==> src/rtl/command_scheduler_pkg.sv <==
// Shared types for the NPU command scheduler: opcodes, unit indices, FSM states
// and the queued command record.
package command_scheduler_pkg;

  typedef enum logic [2:0] {
    OP_NOP    = 3'd0,
    OP_LOAD   = 3'd1,
    OP_STORE  = 3'd2,
    OP_MATMUL = 3'd3,
    OP_ACT    = 3'd4,
    OP_SYNC   = 3'd5,
    OP_RSVD   = 3'd6,
    OP_HALT   = 3'd7
  } opcode_e;

  localparam int unsigned UNIT_DMA  = 0;
  localparam int unsigned UNIT_MAC  = 1;
  localparam int unsigned UNIT_VEC  = 2;
  localparam int unsigned NUM_UNITS = 3;

  typedef enum logic [1:0] {
    ST_IDLE,
    ST_ISSUE,
    ST_SYNC_WAIT,
    ST_HALTED
  } state_e;

  typedef struct packed {
    opcode_e     opcode;
    logic [31:0] src_addr;
    logic [31:0] dst_addr;
    logic [31:0] param1;
    logic [31:0] param2;
  } cmd_t;

  // Non-unit opcodes map to DMA; callers only use the result for unit opcodes.
  function automatic logic [1:0] unit_of(opcode_e op);
    case (op)
      OP_MATMUL: return 2'(UNIT_MAC);
      OP_ACT:    return 2'(UNIT_VEC);
      default:   return 2'(UNIT_DMA);
    endcase
  endfunction

endpackage

==> src/rtl/command_scheduler_if.sv <==
// Command input and unit issue/completion bus of the scheduler.
interface command_scheduler_if;
  import command_scheduler_pkg::*;

  logic                 in_valid;
  logic                 in_ready;
  logic [2:0]           in_opcode;
  logic [31:0]          in_src_addr;
  logic [31:0]          in_dst_addr;
  logic [31:0]          in_param1;
  logic [31:0]          in_param2;
  logic [NUM_UNITS-1:0] unit_valid;
  logic [NUM_UNITS-1:0] unit_ready;
  logic [NUM_UNITS-1:0] unit_done;
  logic [31:0]          unit_src_addr;
  logic [31:0]          unit_dst_addr;
  logic [31:0]          unit_param1;
  logic [31:0]          unit_param2;
  logic                 unit_is_store;

  // Scheduler view
  modport slave (
    input  in_valid, in_opcode, in_src_addr, in_dst_addr, in_param1, in_param2,
    input  unit_ready, unit_done,
    output in_ready, unit_valid, unit_src_addr, unit_dst_addr, unit_param1,
    output unit_param2, unit_is_store
  );

  // Decoder and execution-unit view
  modport master (
    output in_valid, in_opcode, in_src_addr, in_dst_addr, in_param1, in_param2,
    output unit_ready, unit_done,
    input  in_ready, unit_valid, unit_src_addr, unit_dst_addr, unit_param1,
    input  unit_param2, unit_is_store
  );

endinterface

==> src/rtl/command_scheduler_cmd_queue.sv <==
// Synchronous FIFO holding decoded commands; caller never pushes when full
// nor pops when empty.
module cmd_queue #(
  parameter int unsigned DEPTH = 4,
  parameter int unsigned WIDTH = 131
) (
  input  logic                     clk,
  input  logic                     rst,
  input  logic                     push,
  input  logic [WIDTH-1:0]         din,
  input  logic                     pop,
  output logic [WIDTH-1:0]         dout,
  output logic                     full,
  output logic                     empty,
  output logic [$clog2(DEPTH):0]   level
);

  localparam int unsigned AW = $clog2(DEPTH);

  logic [WIDTH-1:0] mem [DEPTH];
  logic [AW-1:0]    wr_ptr;
  logic [AW-1:0]    rd_ptr;
  logic [AW:0]      count;

  always_ff @(posedge clk) begin
    if (push) mem[wr_ptr] <= din;
  end

  always_ff @(posedge clk) begin
    if (rst) begin
      wr_ptr <= '0;
      rd_ptr <= '0;
      count  <= '0;
    end else begin
      if (push) wr_ptr <= wr_ptr + AW'(1);
      if (pop)  rd_ptr <= rd_ptr + AW'(1);
      case ({push, pop})
        2'b10:   count <= count + (AW+1)'(1);
        2'b01:   count <= count - (AW+1)'(1);
        default: count <= count;
      endcase
    end
  end

  assign dout  = mem[rd_ptr];
  assign full  = (count == (AW+1)'(DEPTH));
  assign empty = (count == '0);
  assign level = count;

endmodule

==> src/rtl/command_scheduler.sv <==
// In-order NPU command scheduler: queues decoded commands, dispatches them to
// DMA / compute / vector units, tracks unit busy state, SYNC barriers and HALT.
module command_scheduler
  import command_scheduler_pkg::*;
#(
  parameter int unsigned QUEUE_DEPTH  = 4,
  parameter int unsigned SYNC_TIMEOUT = 1024
) (
  input  logic                         clk,
  input  logic                         rst,
  command_scheduler_if.slave           bus,
  input  logic                         resume,
  output logic                         busy,
  output logic                         halted,
  output logic [$clog2(QUEUE_DEPTH):0] queue_level,
  output logic                         err_illegal,
  output logic                         err_spurious,
  output logic                         err_timeout
);

  localparam int unsigned CW = $clog2(SYNC_TIMEOUT + 1);

  state_e               state, state_next;
  cmd_t                 q_din, q_dout;
  logic                 q_full, q_empty, push, pop;
  logic [NUM_UNITS-1:0] unit_busy, set_busy;
  logic [1:0]           issue_unit, target;
  logic                 issue, handshake, set_illegal, set_timeout;
  logic [CW-1:0]        sync_cnt;

  assign q_din = '{opcode:   opcode_e'(bus.in_opcode),
                   src_addr: bus.in_src_addr,
                   dst_addr: bus.in_dst_addr,
                   param1:   bus.in_param1,
                   param2:   bus.in_param2};

  assign bus.in_ready = !q_full && (state != ST_HALTED);
  assign push         = bus.in_valid && bus.in_ready;

  cmd_queue #(.DEPTH(QUEUE_DEPTH), .WIDTH($bits(cmd_t))) u_queue (
    .clk   (clk),
    .rst   (rst),
    .push  (push),
    .din   (q_din),
    .pop   (pop),
    .dout  (q_dout),
    .full  (q_full),
    .empty (q_empty),
    .level (queue_level)
  );

  always_ff @(posedge clk) begin
    if (rst) state <= ST_IDLE;
    else     state <= state_next;
  end

  always_comb begin
    state_next  = state;
    pop         = 1'b0;
    issue       = 1'b0;
    handshake   = 1'b0;
    set_illegal = 1'b0;
    set_timeout = 1'b0;
    issue_unit  = unit_of(q_dout.opcode);
    case (state)
      ST_IDLE: begin
        if (!q_empty) begin
          case (q_dout.opcode)
            OP_NOP: pop = 1'b1;
            OP_LOAD, OP_STORE, OP_MATMUL, OP_ACT: begin
              // Strict in-order: a busy target stalls the whole queue.
              if (!unit_busy[issue_unit]) begin
                pop        = 1'b1;
                issue      = 1'b1;
                state_next = ST_ISSUE;
              end
            end
            OP_SYNC: begin
              pop        = 1'b1;
              state_next = ST_SYNC_WAIT;
            end
            OP_HALT: begin
              pop        = 1'b1;
              state_next = ST_HALTED;
            end
            default: begin
              pop         = 1'b1;
              set_illegal = 1'b1;
            end
          endcase
        end
      end
      ST_ISSUE: begin
        if (bus.unit_ready[target]) begin
          handshake  = 1'b1;
          state_next = ST_IDLE;
        end
      end
      ST_SYNC_WAIT: begin
        if (unit_busy == '0) begin
          state_next = ST_IDLE;
        end else if (sync_cnt == CW'(SYNC_TIMEOUT - 1)) begin
          set_timeout = 1'b1;
          state_next  = ST_IDLE;
        end
      end
      ST_HALTED: begin
        if (resume) state_next = ST_IDLE;
      end
      default: state_next = ST_IDLE;
    endcase
  end

  // unit_valid is one-hot while issuing, so it doubles as the busy-set mask.
  assign set_busy = handshake ? bus.unit_valid : '0;

  always_ff @(posedge clk) begin
    if (rst) begin
      bus.unit_valid    <= '0;
      bus.unit_src_addr <= '0;
      bus.unit_dst_addr <= '0;
      bus.unit_param1   <= '0;
      bus.unit_param2   <= '0;
      bus.unit_is_store <= 1'b0;
      target            <= '0;
      unit_busy         <= '0;
      sync_cnt          <= '0;
      err_illegal       <= 1'b0;
      err_spurious      <= 1'b0;
      err_timeout       <= 1'b0;
    end else begin
      if (issue) begin
        target            <= issue_unit;
        bus.unit_valid    <= {{(NUM_UNITS-1){1'b0}}, 1'b1} << issue_unit;
        bus.unit_src_addr <= q_dout.src_addr;
        bus.unit_dst_addr <= q_dout.dst_addr;
        bus.unit_param1   <= q_dout.param1;
        bus.unit_param2   <= q_dout.param2;
        bus.unit_is_store <= (q_dout.opcode == OP_STORE);
      end else if (handshake) begin
        bus.unit_valid <= '0;
      end
      unit_busy <= (unit_busy & ~bus.unit_done) | set_busy;
      if ((bus.unit_done & ~unit_busy) != '0) err_spurious <= 1'b1;
      if (set_illegal) err_illegal <= 1'b1;
      if (set_timeout) err_timeout <= 1'b1;
      if (state == ST_SYNC_WAIT) sync_cnt <= sync_cnt + CW'(1);
      else                       sync_cnt <= '0;
    end
  end

  assign busy   = !q_empty || (unit_busy != '0) || (state == ST_ISSUE);
  assign halted = (state == ST_HALTED);

endmodule

==> src/flat_wrapper.sv <==
// flat-port wrapper written by rule: the top's interface ports become plain ports
module command_scheduler_flat import command_scheduler_pkg::*;
#(
  parameter int unsigned QUEUE_DEPTH  = 4,
  parameter int unsigned SYNC_TIMEOUT = 1024
)
  (clk, rst, resume, busy, halted, queue_level, err_illegal, err_spurious, err_timeout, bus_in_valid, bus_in_opcode, bus_in_src_addr, bus_in_dst_addr, bus_in_param1, bus_in_param2, bus_unit_ready, bus_unit_done, bus_in_ready, bus_unit_valid, bus_unit_src_addr, bus_unit_dst_addr, bus_unit_param1, bus_unit_param2, bus_unit_is_store);
  command_scheduler_if bus_i ();
  input  logic clk;
  input  logic rst;
  input  logic resume;
  output logic busy;
  output logic halted;
  output logic [$clog2(QUEUE_DEPTH):0] queue_level;
  output logic err_illegal;
  output logic err_spurious;
  output logic err_timeout;
  input wire logic [$bits(bus_i.in_valid)-1:0] bus_in_valid;
  input wire logic [$bits(bus_i.in_opcode)-1:0] bus_in_opcode;
  input wire logic [$bits(bus_i.in_src_addr)-1:0] bus_in_src_addr;
  input wire logic [$bits(bus_i.in_dst_addr)-1:0] bus_in_dst_addr;
  input wire logic [$bits(bus_i.in_param1)-1:0] bus_in_param1;
  input wire logic [$bits(bus_i.in_param2)-1:0] bus_in_param2;
  input wire logic [$bits(bus_i.unit_ready)-1:0] bus_unit_ready;
  input wire logic [$bits(bus_i.unit_done)-1:0] bus_unit_done;
  output wire logic [$bits(bus_i.in_ready)-1:0] bus_in_ready;
  output wire logic [$bits(bus_i.unit_valid)-1:0] bus_unit_valid;
  output wire logic [$bits(bus_i.unit_src_addr)-1:0] bus_unit_src_addr;
  output wire logic [$bits(bus_i.unit_dst_addr)-1:0] bus_unit_dst_addr;
  output wire logic [$bits(bus_i.unit_param1)-1:0] bus_unit_param1;
  output wire logic [$bits(bus_i.unit_param2)-1:0] bus_unit_param2;
  output wire logic [$bits(bus_i.unit_is_store)-1:0] bus_unit_is_store;
  assign bus_i.in_valid = bus_in_valid;
  assign bus_i.in_opcode = bus_in_opcode;
  assign bus_i.in_src_addr = bus_in_src_addr;
  assign bus_i.in_dst_addr = bus_in_dst_addr;
  assign bus_i.in_param1 = bus_in_param1;
  assign bus_i.in_param2 = bus_in_param2;
  assign bus_i.unit_ready = bus_unit_ready;
  assign bus_i.unit_done = bus_unit_done;
  assign bus_in_ready = bus_i.in_ready;
  assign bus_unit_valid = bus_i.unit_valid;
  assign bus_unit_src_addr = bus_i.unit_src_addr;
  assign bus_unit_dst_addr = bus_i.unit_dst_addr;
  assign bus_unit_param1 = bus_i.unit_param1;
  assign bus_unit_param2 = bus_i.unit_param2;
  assign bus_unit_is_store = bus_i.unit_is_store;
  command_scheduler #(.QUEUE_DEPTH(QUEUE_DEPTH), .SYNC_TIMEOUT(SYNC_TIMEOUT)) u_core (.clk(clk), .rst(rst), .bus(bus_i), .resume(resume), .busy(busy), .halted(halted), .queue_level(queue_level), .err_illegal(err_illegal), .err_spurious(err_spurious), .err_timeout(err_timeout));
endmodule
==> config.mk <==
export PLATFORM = ihp-sg13g2
export DESIGN_NAME = command_scheduler_flat
export DESIGN_NICKNAME = d
export VERILOG_FILES = /design/src/rtl/command_scheduler_pkg.sv /design/src/rtl/command_scheduler_if.sv /design/src/rtl/command_scheduler_cmd_queue.sv /design/src/rtl/command_scheduler.sv /design/src/flat_wrapper.sv
export SDC_FILE = /design/constraint.sdc
export NUM_CORES = 1
export LEC_CHECK = 0
export ABC_AREA = 1
export BUFFER_PORTS_ARGS = -buffer_cell sg13g2_buf_1
export CAP_MARGIN = 40
export CORE_ASPECT_RATIO = 1.5
export CORE_MARGIN = 22
export CORE_UTILIZATION = 64
export CTS_CLUSTER_SIZE = 4
export DETAILED_ROUTE_END_ITERATION = 8
export PLACE_DENSITY = 0.86
export SLEW_MARGIN = 30
export SYNTH_ARGS = -nofsm -noshare
export SYNTH_HDL_FRONTEND = slang
export SYNTH_SLANG_ARGS = --single-unit
==> constraint.sdc <==
create_clock -name clk -period 4.5 [get_ports clk]
set_clock_uncertainty 0.1 [all_clocks]
set_input_delay 0.45 -clock clk [delete_from_list [all_inputs] [get_ports clk]]
set_output_delay 0.45 -clock clk [all_outputs]
set_load 0.05 [all_outputs]
## After elaboration in Yosys (flattened, before gate mapping)

Memory sizes are Yosys's and may differ from the RTL's. A register that Yosys moved wholly into a read port is not among the register bits.
Index checks and enable logic that the tools add are counted.

- Order comparisons: 2
- Bitwise operators: 6
- Add/sub/neg operators: 5
- Reduce and logical (&&, ||, !) cells: 18
- Muxes and demuxes: 36
- Eq/ne operators: 20
- Shift operators: 1

Operator list:

| cell | number |
|---|---|
| two-way mux 1 bit | 19 |
| two-way mux 2 bit | 8 |
| equality test 3 bit (second input constant) | 4 |
| adder 11 x 1 -> 11 bit (second input constant) | 1 |
| equality test 11 x 10 -> 1 bit (second input constant) | 1 |
| zero test 3 bit | 3 |
| two-way mux 3 bit | 3 |
| case mux 2 bit (4 select lines) | 1 |
| OR reduction 7 bit | 1 |
| bitwise AND 3 bit | 2 |
| equality test 2 bit (second input constant) | 3 |
| equality test 3 x 2 -> 1 bit (second input constant) | 2 |
| < comparator 2 x 3 -> 1 bit (second input constant) | 2 |
| != test 2 bit (second input constant) | 3 |
| inverter 3 bit | 2 |
| case mux 2 bit (3 select lines) | 1 |
| case mux 3 bit (2 select lines) | 1 |
| AND reduction 6 bit | 1 |
| nonzero test 3 bit | 2 |
| adder 2 x 1 -> 2 bit (second input constant) | 2 |
| binary-select mux 1 bit (select 2 bit) | 2 |
| equality test 2 x 1 -> 1 bit (second input constant) | 2 |
| != test 4 bit (second input constant) | 1 |
| case mux 2 bit (2 select lines) | 1 |
| 16 further kinds | 20 |

- Memory bits (writable): 524
- Register bits: 160
- Logic and storage cells: 105
- Memories kept: 1
- Output and inout bits: 141

Memory list:

| memory | words | bits a word | rd ports | clocked after Yosys merged registers in | wr ports | line | text |
|---|---|---|---|---|---|---|---|
| u_core.u_queue.mem | 4 | 131 | 1 | 1 | 1 | command_scheduler_cmd_queue.sv:20 | `logic [WIDTH-1:0] mem [DEPTH];` |

## Depth between registers and ports, before layout

Gate-level depths: netlist of the first run.

- Word-level depth: 10
- Gate-level depth with buffers: 17
- Depth with buffers taken out: 15

## By module

A second synthesis of the first run with hierarchy kept.

- Cell total of the unflattened synthesis: 3,347
- Area, all modules: 58,035.8 um^2

Modules (own cells, without submodules):

| module | area an instance (um^2) | cells an instance | times used |
|---|---|---|---|
| cmd_queue | 46,019.1 | 2,629 | 1 |
| command_scheduler | 12,016.7 | 718 | 1 |

## Worst setup path before layout of the first run

Ideal clock, no wire load.

- Path type: register to register
- Start point: register u_core.state[1]
- End point: memory u_core.u_queue.mem[0][100]
- Buffers on the path: 4
- Slack: 2,678 ps
- Required time: 4,273 ps
- Arrival time: 1,595 ps
- Stages on the path, launching flop included: 12
- Cell sequence: dfrbpq_1 -> buf_2 -> nand2_1 -> inv_1 -> a21oi_1 -> nand2_1 -> inv_1 -> nand3_1 -> buf_2 -> buf_4 -> buf_4 -> o21ai_1

- Word-level cells in the longest chain between the ends: 5

RTL lines:

| what | line | text |
|---|---|---|
| from (decl) | command_scheduler.sv:23 | `state_e state, state_next;` |
| from (signal assigned) | command_scheduler.sv:54 | `else state <= state_next;` |
| != test 2 bit | command_scheduler.sv:37 | `assign bus.in_ready = !q_full && (state != ST_HALTED);` |
| logical AND 1 bit | command_scheduler.sv:37 |  |
| via bus_in_ready | flat_wrapper.sv:26 | `output wire logic [$bits(bus_i.in_ready)-1:0] bus_in_ready;` |
| logical AND 1 bit | command_scheduler.sv:38 | `assign push = bus.in_valid && bus.in_ready;` |
| two-way mux 1 bit | command_scheduler_cmd_queue.sv:26 | `if (push) mem[wr_ptr] <= din;` |
| two-way mux 1 bit (implied by the code) | command_scheduler_cmd_queue.sv:26 |  |
| to (decl) | command_scheduler_cmd_queue.sv:20 |  |

The timed path passes the listed nets, and every way through them passes these cells.

==> reports/qor.yml, run 1 <==
violations: "max-fanout violations"
leakagePower_nw: 1658
overflow: 0
vias: 29385
drt_wl_total_microns: 135800
multi_input_area_sq_mm: 0.01916
min_from: "bus_unit_done[2]"
cp-end-kind: "flop"
clk_latency_ns: 0.40
layout_commonest_cell: "o21ai_1"
holdWs_ns: 0.1793
crit_chain: "buf_1 > nand2_1 > nand2_1 > nor2_1 > nor2_2 > nand3_1 > inv_2 > nand2_1 > nand2_1 > nand3_1 > buf_1 > buf_1 > buf_1 > buf_1 > a21oi_2 > nor3_2"
cts_tree: "built"
cts.sinks: 686
min_period_ns: 3.132
die_w_microns: 290.3
drt_iter0_markers: 2562
worstHoldPathType: "primary input to flop"
grt_first_pass_wirelength_microns: 206800
io_buffers: 281
synthTopCellsByArea: "dfrbpq_1 (58%), o21ai_1 (12%), nand2_1 (7.0%)"
n_antenna_cell: 0
n_fill_cell: 2801
slew_viol_final: 0
wl_per_cell_microns: 28.37
cts_hold_buf: 0
syn_to_final_growth_pct: 29.35
synth_cell_type_count: 30
yosysTopAreaCell: "dfrbpq_1"
place_hpwl_microns: 87290
via_per_inst: 6.141
netlist.area_leader.share_pct: 57.69
drv_cap: 0
cp_slowest_cell: "nand3_1"
syn_avg_cell_area_sq_um: 16.75
syn-cell-area_sq_mm: 0.05825
powerDensity_mw_per_mm2: 403.0
grt_max_degree: 17
ys_seq_elements: 686
core_area_sq_mm: 0.09029
tapCellCount: 0
place_congestion: 0.5448
hold_path_end: "u_core.unit_busy[2]"
setup_violations: 0
grt_setup_unrepaired: "no"
yosysSeqAreaShare_pct: 57.69
final-hold-violation-count: 0
antenna_found_initial: 0
whs_path_depth: 3
critPathArrivalTime_ns: 3.29
r2r-end: "u_core.bus.unit_param2[14]"
status: "finished, violations left"
postCtsSetupBuffers: 0
grt_pass1_vias: 28119
worst_slack_ns: 1.368
initial_core_util_pct: 64.52
ioPinCount: 282
path_buf_inv: 6
rows: 97
drv_fanout: 1
ant_nets: 0
final_cell_mix: "o21ai_1 (784), dfrbpq_1 (686), tiehi (686), buf_1 (645), nand2_1 (563)"
first_pass_iters: 5
tns_ns: 0
dp_slack_ns: 1.434
worstRegToRegCells: 16
dieArea_sq_mm: 0.1201
drive_gt1_share_pct: 10.26
regArea_sq_mm: 0.03361
netlist_instances: 3477
min_period_over_period_pct: 69.60
slew_headroom_pct: 68.21
final_nets: 4915
track_usage_pct: 14.54
htreeDepth: 5
critPathMostFrequentCell: "buf_1"
critPathKind: "flop to flop"
route.detailed.drc: 0
crit_path_start_kind: "flop"
cp_max_fo: 8
cp_slowest_stage_delay_ns: 0.63
reg2reg_slack_ns: 1.37
clkTransAtPathRegs_ns: 0.02
clk_path_buf_depth: 4
die_height_microns: 413.5
synth_warnings: 1
ctsResizeCount: 0
fmaxAchievable_mhz: 319.3
cts-root-buf: "buf_16"
crit_required_ns: 4.66
tightest_slew_ns: 0.7971
numCtsBuffers: 221
critPathTopFamily: "simple AND/OR/NAND/NOR gates"
ir_drop_mv: 9.168
-- kinds of logic after synthesis --
group,Yosys count,share of synthesized area [%]
AOI/OAI and AO/OA,1190,19.11
DFF,686,57.69
xor gates and xnor gates,2,0.04983
other,1,0.01246
buffers and inverters,678,9.412
and+or+nand+nor,920,13.73
-- stage by stage --
stage / utilization (%) / instance area [sq um] / total power [mW] / std cells
after detailed placement: 71.74 / 64780 / 19.69 / 4551
after global routing: 83.46 / 75350 / 31.47 / 4785
after global placement: 71.74 / 64780 / 19.38 / 4551
after floorplan: - / 63230 / 18.21 / 4162
final: 83.46 / 75350 / 30.37 / 4785
after CTS: 83.46 / 75350 / 30.26 / 4785
-- layer usage --
| metal | GRT usage, % | wire length (microns) | up-vias |
|---|---|---|---|
| Metal2 | 40.46 | 72830 | 13643 |
| Metal1 | - | - | 13887 |
| Metal5 | 0 | 39 | - |
| Metal3 | 19.35 | 51660 | 1842 |
| Metal4 | 0.7082 | 11230 | 13 |
-- sequential cells by signal, summed over array words and instances, names as in the netlist, 2 cells and up, named ones only --
signal                    cells
u_core.target                 2
u_core.sync_cnt              11
u_core.u_queue.wr_ptr         2
u_core.bus.unit_src_addr     32
u_core.bus.unit_param2       32
u_core.bus.unit_valid         3
u_core.bus.unit_param1       32
u_core.unit_busy              3
u_core.u_queue.mem          524
u_core.bus.unit_dst_addr     32
u_core.u_queue.rd_ptr         2
u_core.u_queue.level          3
u_core.state                  2
-- worst min-delay path: cells and delay by family --
kind / cells / cell delay (ns)
AOI/OAI and AO/OA: 1 / 0.05
buffers and inverters: 1 / 0.06
and+or+nand+nor: 1 / 0.07
-- worst max path at each step --
| stage | from | to | slack (ns) | cells past startpoint |
|---|---|---|---|---|
| final | flop | u_core.bus.unit_param2[14] | 1.37 | 16 |
| after floorplan | u_core.state[1] | u_core.u_queue.mem[0][100] | 2.68 | 11 |
| after CTS | flop | u_core.bus.unit_dst_addr[4] | 1.37 | 17 |
| after global placement | flop | u_core.bus.unit_param2[2] | 1.56 | 16 |
| after global routing | flop | u_core.bus.unit_dst_addr[4] | 1.08 | 17 |
| after detailed placement | flop | u_core.bus.unit_dst_addr[5] | 1.43 | 17 |
-- final cells by class --
cell class	count	share of cell area, %
tie	686	6.607
sequential	686	44.60
inverter	420	3.097
clock inverter	1	0.009632
multi-input combinational	2112	25.43
timing repair buffer	647	6.236
clock buffer	233	14.03
-- synth_stat cells, drive strengths merged --
| cell | n |
|---|---|
| o21ai | 784 |
| dfrbpq | 686 |
| nand2 | 577 |
| inv | 420 |
| a21oi | 404 |
| buf | 258 |
| nor2 | 154 |
| nor3 | 144 |
| nand3 | 24 |
| nor2b | 11 |
| nand2b | 8 |
| xnor2 | 2 |
| a21o | 1 |
| a22oi | 1 |
| nand3b | 1 |
| nand4 | 1 |
| tiehi | 1 |
-- report_power, final --
group	switching [mW]	total, mW	internal (mW)
clock	2.65	10.2	7.50
sequential	1.10	13.1	12.0
combinational	5.01	7.07	2.06
Power figures use the tool's default switching activity.
==> run 2: changes to the inputs <==
Settings changed: CORE_UTILIZATION 64 to 59, PLACE_DENSITY 0.86 to 0.8.
Clock period 4.5 ns to 3 ns, I/O delays scaled along.
==> reports/qor.yml, run 2 (synthesized netlist as in run 1, its figures left out) <==
io_buffers: 281  # unchanged
syn_to_final_growth_pct: 30.60
p_comb_share_pct: 22.9  # -0.4 points
slew_viol_final: 0  # unchanged
n_antenna_cell: 0  # unchanged
drv_fanout: 1  # unchanged
drive_gt1_share_pct: 10.44  # +0.18 points
critPathKind: "flop to flop"
fin_cells: 4835  # +1.0%
ctsResizeCount: 0  # unchanged
ant_nets: 0  # unchanged
tns_ns: 0  # unchanged
powerDensity_mw_per_mm2: 591.7  # +47%
ioPinCount: 282  # unchanged
slew_headroom_pct: 82.57  # +14 points
cts-root-buf: "buf_16"
final-hold-violation-count: 0  # unchanged
grt_pass1_vias: 27049  # -3.8%
drt_wl_total_microns: 122400  # -9.8%
die_height_microns: 428.8  # +3.7%
clkTransAtPathRegs_ns: 0.02  # about the same
dieArea_sq_mm: 0.1289  # +7.4%
initial_core_util_pct: 59.53  # -5.0 points
clk_path_buf_depth: 4  # unchanged
reg2reg_slack_ns: 0.51  # -0.86 ns
p_int_mw: 32.45  # +50%
vias: 27499  # -6.4%
numCtsBuffers: 221  # unchanged
ir_drop_mv: 10.95  # +19%
clock_power_share_pct: 33.6  # +0.2 points
die_w_microns: 300.6  # +3.5%
min_from: "bus_in_src_addr[2]"
first_pass_iters: 5  # unchanged
p_seq_share_pct: 43.5  # +0.2 points
drt_iter0_markers: 1701  # -34%
numPlacedInstances: 4567  # +0.35%
largest_register_ffs: 524  # unchanged
track_usage_pct: 12.25  # -2.3 points
cts.sinks: 686  # unchanged
drv_cap: 0  # unchanged
tightest_slew_ns: 0.4369  # -0.3602 ns
via_per_inst: 5.687  # -7.4%
antenna_found_initial: 0  # unchanged
overflow: 0  # unchanged
final_nets: 4965  # +1.0%
violations: "max-fanout violations"
core_area_sq_mm: 0.09786  # +8.4%
final_cell_mix: "o21ai_1 (784), dfrbpq_1 (686), tiehi (686), buf_1 (647), nand2_1 (563)"
htreeDepth: 5  # unchanged
critPathArrivalTime_ns: 2.65  # -0.64 ns
p_switching_mw: 12.56  # +43%
grt_first_pass_wirelength_microns: 188500  # -8.9%
clk_latency_ns: 0.40  # about the same
min_period_over_period_pct: 83.05  # +13 points
power_mw: 45.02  # +48%
fmaxAchievable_mhz: 401.4  # +26%
crit_required_ns: 3.16  # -1.50 ns
grt_max_degree: 17  # unchanged
layout_commonest_cell: "o21ai_1"
worstHoldPathType: "primary input to flop"
tapCellCount: 0  # unchanged
min_period_ns: 2.491  # -0.6403 ns
status: "finished, violations left"
cp-end-kind: "flop"
route.detailed.drc: 0  # unchanged
cp_max_fo: 8  # unchanged
rows: 101  # +4.1%
crit_path_start_kind: "flop"
place_hpwl_microns: 86080  # -1.4%
swShare_pct: 27.91  # -0.96 points
place_congestion: 0.5255  # -3.5%
cts_tree: "built"
top_register: "u_core.u_queue.mem"
wl_per_cell_microns: 25.32  # -11%
leakagePower_nw: 2022  # +22%
grt_setup_unrepaired: "no"
setup_violations: 0  # unchanged
-- run 2: what timing repair did --
item | 4_1_cts | 5_1_grt
hold buffers | 34 | 0
endpoints found under the hold margin | 88 | 0
setup buffers | 0 | 0
setup endpoints to repair | 0 | 0
-- run 2: power groups by stage --
stage	registers, mW	logic (mW)	clock network, mW
floorplan	20.4	6.87	0
global placement	19.5	9.62	0
detailed placement	19.6	9.92	0
CTS	19.6	10.3	15.2
global route	19.9	11.4	15.6
finish	19.6	10.3	15.1
-- run 2: layout make-up --
class	count	area (sq um)
inverters	420	2333
clock buffers	233	10570
tie cells	686	4979
clock inverters	1	7.258
fillers	3715	21780
flip-flops and latches	686	33610
multi-input cells	2112	19160
repair buffers	697	5429
-- run 2: routing by layer --
| metal | up-vias | share of wire [%] | track usage (%) | routed length, microns |
|---|---|---|---|---|
| Metal1 | 14000 | - | - | - |
| Metal2 | 12611 | 56 | 33.08 | 68840 |
| Metal3 | 881 | 39 | 17.07 | 47880 |
| Metal4 | 7 | 4.6 | 0.5365 | 5637 |
| Metal5 | - | 0.042 | 0 | 52 |
-- run 2: worst paths after layout --
| kind | end | cells past startpoint |
|---|---|---|
| worst max register to register | u_core.bus.unit_dst_addr[23] | 16 |
| worst min register to register | u_core.sync_cnt[0] | 1 |
| worst max-delay path | u_core.bus.unit_dst_addr[23] | 16 |
| worst min-delay path | u_core.u_queue.mem[0][98] | 3 |
-- run 2: critical path, stage by stage, from the launching register on --
cell      delay [ns]
dfrbpq_1        0.22
buf_1           0.23
inv_4           0.06
nand2_1         0.04
nand3_1         0.09
nand2_2         0.09
nand3_1         0.19
nand3_1         0.11
nand2_1         0.06
nand3_1         0.05
buf_2           0.21
buf_2           0.19
buf_4           0.17
buf_1           0.16
buf_1           0.18
a21oi_1         0.10
nor3_2          0.10
-- run 2: through the flow --
step | hold WS, ns | worst slack, ns | util [%] | cell area (sq um)
6_report | 0.05248 | 0.5085 | 77.75 | 76080
3_3_place_gp | 0.1759 | 0.6537 | 66.37 | 64950
5_1_grt | 0.003008 | 0.2364 | 77.75 | 76080
3_5_place_dp | 0.1802 | 0.5358 | 66.37 | 64950
4_1_cts | 0.001288 | 0.4795 | 77.75 | 76080
2_1_floorplan | 0.1579 | 1.178 | - | 63230
==> run 3: changes to the inputs <==
Settings changed: ABC_AREA 1 to 0.
Clock period 3 ns to 2.6 ns, I/O delays scaled along.
==> reports/qor.yml, run 3 <==
status: "finished, violations left"
violations: "max-fanout violations"
yosysTopAreaCell: "dfrbpq_1"
cp_slowest_cell: "mux4_1"
tns_ns: 0  # unchanged
syn_avg_cell_area_sq_um: 27.29  # +63%
setup_violations: 0  # unchanged
final_nets: 3594  # -28%
p_switching_mw: 11.20  # -11%
cts.sinks: 686  # unchanged
use_metal4_pct: 0.2614  # -0.28 points
regArea_sq_mm: 0.03361  # unchanged
grt_first_pass_wirelength_microns: 176900  # -6.1%
n_fill_cell: 2923  # -21%
crit_required_ns: 2.76  # -0.40 ns
powerDensity_mw_per_mm2: 637.8  # +7.8%
grt_setup_unrepaired: "no"
slew_headroom_pct: 73.86  # -8.7 points
route.detailed.drc: 0  # unchanged
fin_cells: 3464  # -28%
cp_slowest_stage_delay_ns: 0.33  # +0.10 ns
fin_util_pct: 80.21  # +2.5 points
synthTopCellsByArea: "dfrbpq_1 (60%), mux2_1 (17%), mux4_1 (8.9%)"
place_hpwl_microns: 78620  # -8.7%
postCtsSetupBuffers: 0  # unchanged
cts_hold_buf: 132  # +290%
power_mw: 48.15  # +7.0%
first_pass_iters: 5  # unchanged
p_comb_share_pct: 19.6  # -3.3 points
ir_drop_mv: 8.580  # -22%
initial_core_util_pct: 59.71  # +0.18 points
crit_chain: "mux4_1 > buf_1 > nor3_2 > nand3_1 > o21ai_1 > buf_4 > buf_2 > buf_1 > nand2_2 > a21oi_2"
r2r-end: "u_core.bus.unit_param2[20]"
final-hold-violation-count: 0  # unchanged
synth_comb_area_leader: "multiplexers"
fmaxAchievable_mhz: 433.8  # +8.1%
place_congestion: 0.5681  # +8.1%
drv_fanout: 1  # unchanged
antenna_found_initial: 0  # unchanged
cp_max_fo: 8  # unchanged
clock_power_share_pct: 36.3  # +2.7 points
synthMuxAreaShare_pct: 25.96  # +26 points
top_register: "u_core.u_queue.mem"
min_period_over_period_pct: 88.65  # +5.6 points
htreeDepth: 5  # unchanged
n_antenna_cell: 0  # unchanged
clk_latency_ns: 0.39  # about the same
vias: 20371  # -26%
use_metal2_pct: 33.11  # +0.034 points
synthFlopType: "dfrbpq_1"
largest_register_ffs: 524  # unchanged
crit_path_start_kind: "flop"
multi_input_area_sq_mm: 0.02015  # +5.2%
dieArea_sq_mm: 0.1249  # -3.1%
path_buf_inv: 4  # -3
overflow: 0  # unchanged
synth_common_cells: "dfrbpq_1 (686), mux2_1 (529), nand2_1 (153)"
leakagePower_nw: 1950  # -3.5%
netlist.area_leader.share_pct: 59.80  # +2.1 points
drive_gt1_share_pct: 15.01  # +4.6 points
ioPinCount: 282  # unchanged
tightest_slew_ns: 0.6555  # +0.2186 ns
grt_max_degree: 17  # unchanged
core_area_sq_mm: 0.09412  # -3.8%
tapCellCount: 0  # unchanged
worstRegToRegCells: 10  # -6
critPathTopFamily: "buffers and inverters"
yosysSeqAreaShare_pct: 59.80  # +2.1 points
cts-root-buf: "buf_16"
wl_per_cell_microns: 33.80  # +34%
p_int_mw: 36.95  # +14%
min_from: "bus_in_dst_addr[13]"
die_height_microns: 422.0  # -1.6%
grt_pass1_vias: 22111  # -18%
reg2reg_slack_ns: 0.30  # -0.21 ns
die_w_microns: 296.0  # -1.5%
clkTransAtPathRegs_ns: 0.02  # about the same
slew_viol_final: 0  # unchanged
ys_seq_elements: 686  # unchanged
cts_tree: "built"
synth_warnings: 1  # unchanged
drt_iter0_markers: 961  # -44%
syn-cell-area_sq_mm: 0.05620  # -3.5%
synth_xor_area_share_pct: 0.3616  # +0.31 points
final_cell_mix: "dfrbpq_1 (686), tiehi (686), mux2_1 (529), buf_1 (476), buf_16 (233)"
min_period_ns: 2.305  # -0.1865 ns
io_buffers: 281  # unchanged
use_metal3_pct: 17.10  # +0.038 points
drt_wl_total_microns: 117100  # -4.4%
worstHoldPathType: "primary input to flop"
synth_cell_type_count: 35  # +17%
track_usage_pct: 12.20  # -0.048 points
ctsResizeCount: 0  # unchanged
synth_compound_area_share_pct: 3.951  # -15 points
whs_path_depth: 2  # -1
synthSimpleGateAreaFrac_pct: 5.573  # -8.2 points
critPathArrivalTime_ns: 2.46  # -0.19 ns
yosysMostFrequentCell: "dfrbpq_1"
numCtsBuffers: 221  # unchanged
grt-busiest-layer: "Metal2"
swShare_pct: 23.27  # -4.6 points
ant_nets: 0  # unchanged
cp-end-kind: "flop"
via_per_inst: 5.881  # +3.4%
netlist_instances: 2059  # -41%
critPathKind: "flop to flop"
syn_to_final_growth_pct: 34.34
clk_path_buf_depth: 4  # unchanged
rows: 99  # -2.0%
numPlacedInstances: 3098  # -32%
critPathMostFrequentCell: "buf_1"
p_seq_share_pct: 44.1  # +0.6 points
drv_cap: 0  # unchanged
holdWs_ns: 0.04842  # -0.004057 ns
hold_path_end: "u_core.u_queue.mem[1][77]"
[run 3: cell types whose count changed after synthesis, moves of 45 or more]
cell,change
o21ai_1,-773
mux2_1,+529
nand2_1,-410
inv_1,-395
a21oi_1,-320
mux4_1,+131
nand2_2,+106
nor2_2,-83
nor3_2,-78
a21oi_2,+59
nor3_1,-59
buf_1,-48
nor2_1,-46
buf_4,-45
[run 3: logic make-up (layout without fill, tap and decap cells)]
kind of cell,after synthesis,after routing
mux,660,660
other cells,1,686
compound gates,168,168
buf+inv,181,901
simple gates,349,349
flops,686,686
xor+xnor,14,14
[run 3: worst max-delay path by stage]
stage / startpoint / end / cells past startpoint
floorplan: u_core.u_queue.level[1] / u_core.u_queue.mem[0][100] / 10
global placement: u_core.u_queue.level[1] / u_core.u_queue.mem[3][22] / 6
detailed placement: u_core.u_queue.level[1] / u_core.u_queue.mem[3][22] / 6
CTS: u_core.u_queue.level[1] / u_core.u_queue.mem[3][22] / 6
global route: u_core.u_queue.level[1] / u_core.u_queue.mem[3][27] / 6
finish: flop / u_core.bus.unit_param2[20] / 10
[run 3: power by group through the flow]
stage	Clock (mW)	Combinational [mW]	Sequential (mW)
floorplan	0	6.57	21.9
detailed placement	0	9.01	21.2
CTS	17.5	9.33	21.2
finish	17.5	9.44	21.2
global route	18.0	10.1	21.5
global placement	0	8.82	21.0
[run 3: per-stage QoR]
stage	worst slack (ns)	area (sq um)
after floorplan	1.007	61170
final	0.2950	75490
after global placement	0.3028	62760
after CTS	0.2493	75490
after detailed placement	0.2577	62760
after global routing	0.1261	75490
[run 3: cell type report]
class / count / area share (%)
flip-flops and latches: 686 / 44.52
clock buffers: 233 / 14.00
repair buffers: 649 / 8.066
clock inverters: 1 / 0.009614
multi-input cells: 1191 / 26.68
inverters: 18 / 0.1298
tie cells: 686 / 6.595
[run 3: worst register-to-register path, stage delays in order, from the launching register on]
cell	delay, ns
dfrbpq_1	0.25
mux4_1	0.33
buf_1	0.15
nor3_2	0.13
nand3_1	0.20
o21ai_1	0.19
buf_4	0.20
buf_2	0.16
buf_1	0.26
nand2_2	0.11
a21oi_2	0.09
[run 3: layer usage]
layer   wire length [microns]  vias to the layer above
Metal5                    354                        -
Metal4                   2660                       12
Metal3                  46540                      379
Metal2                  67530                     9735
Metal1                      -                    10245
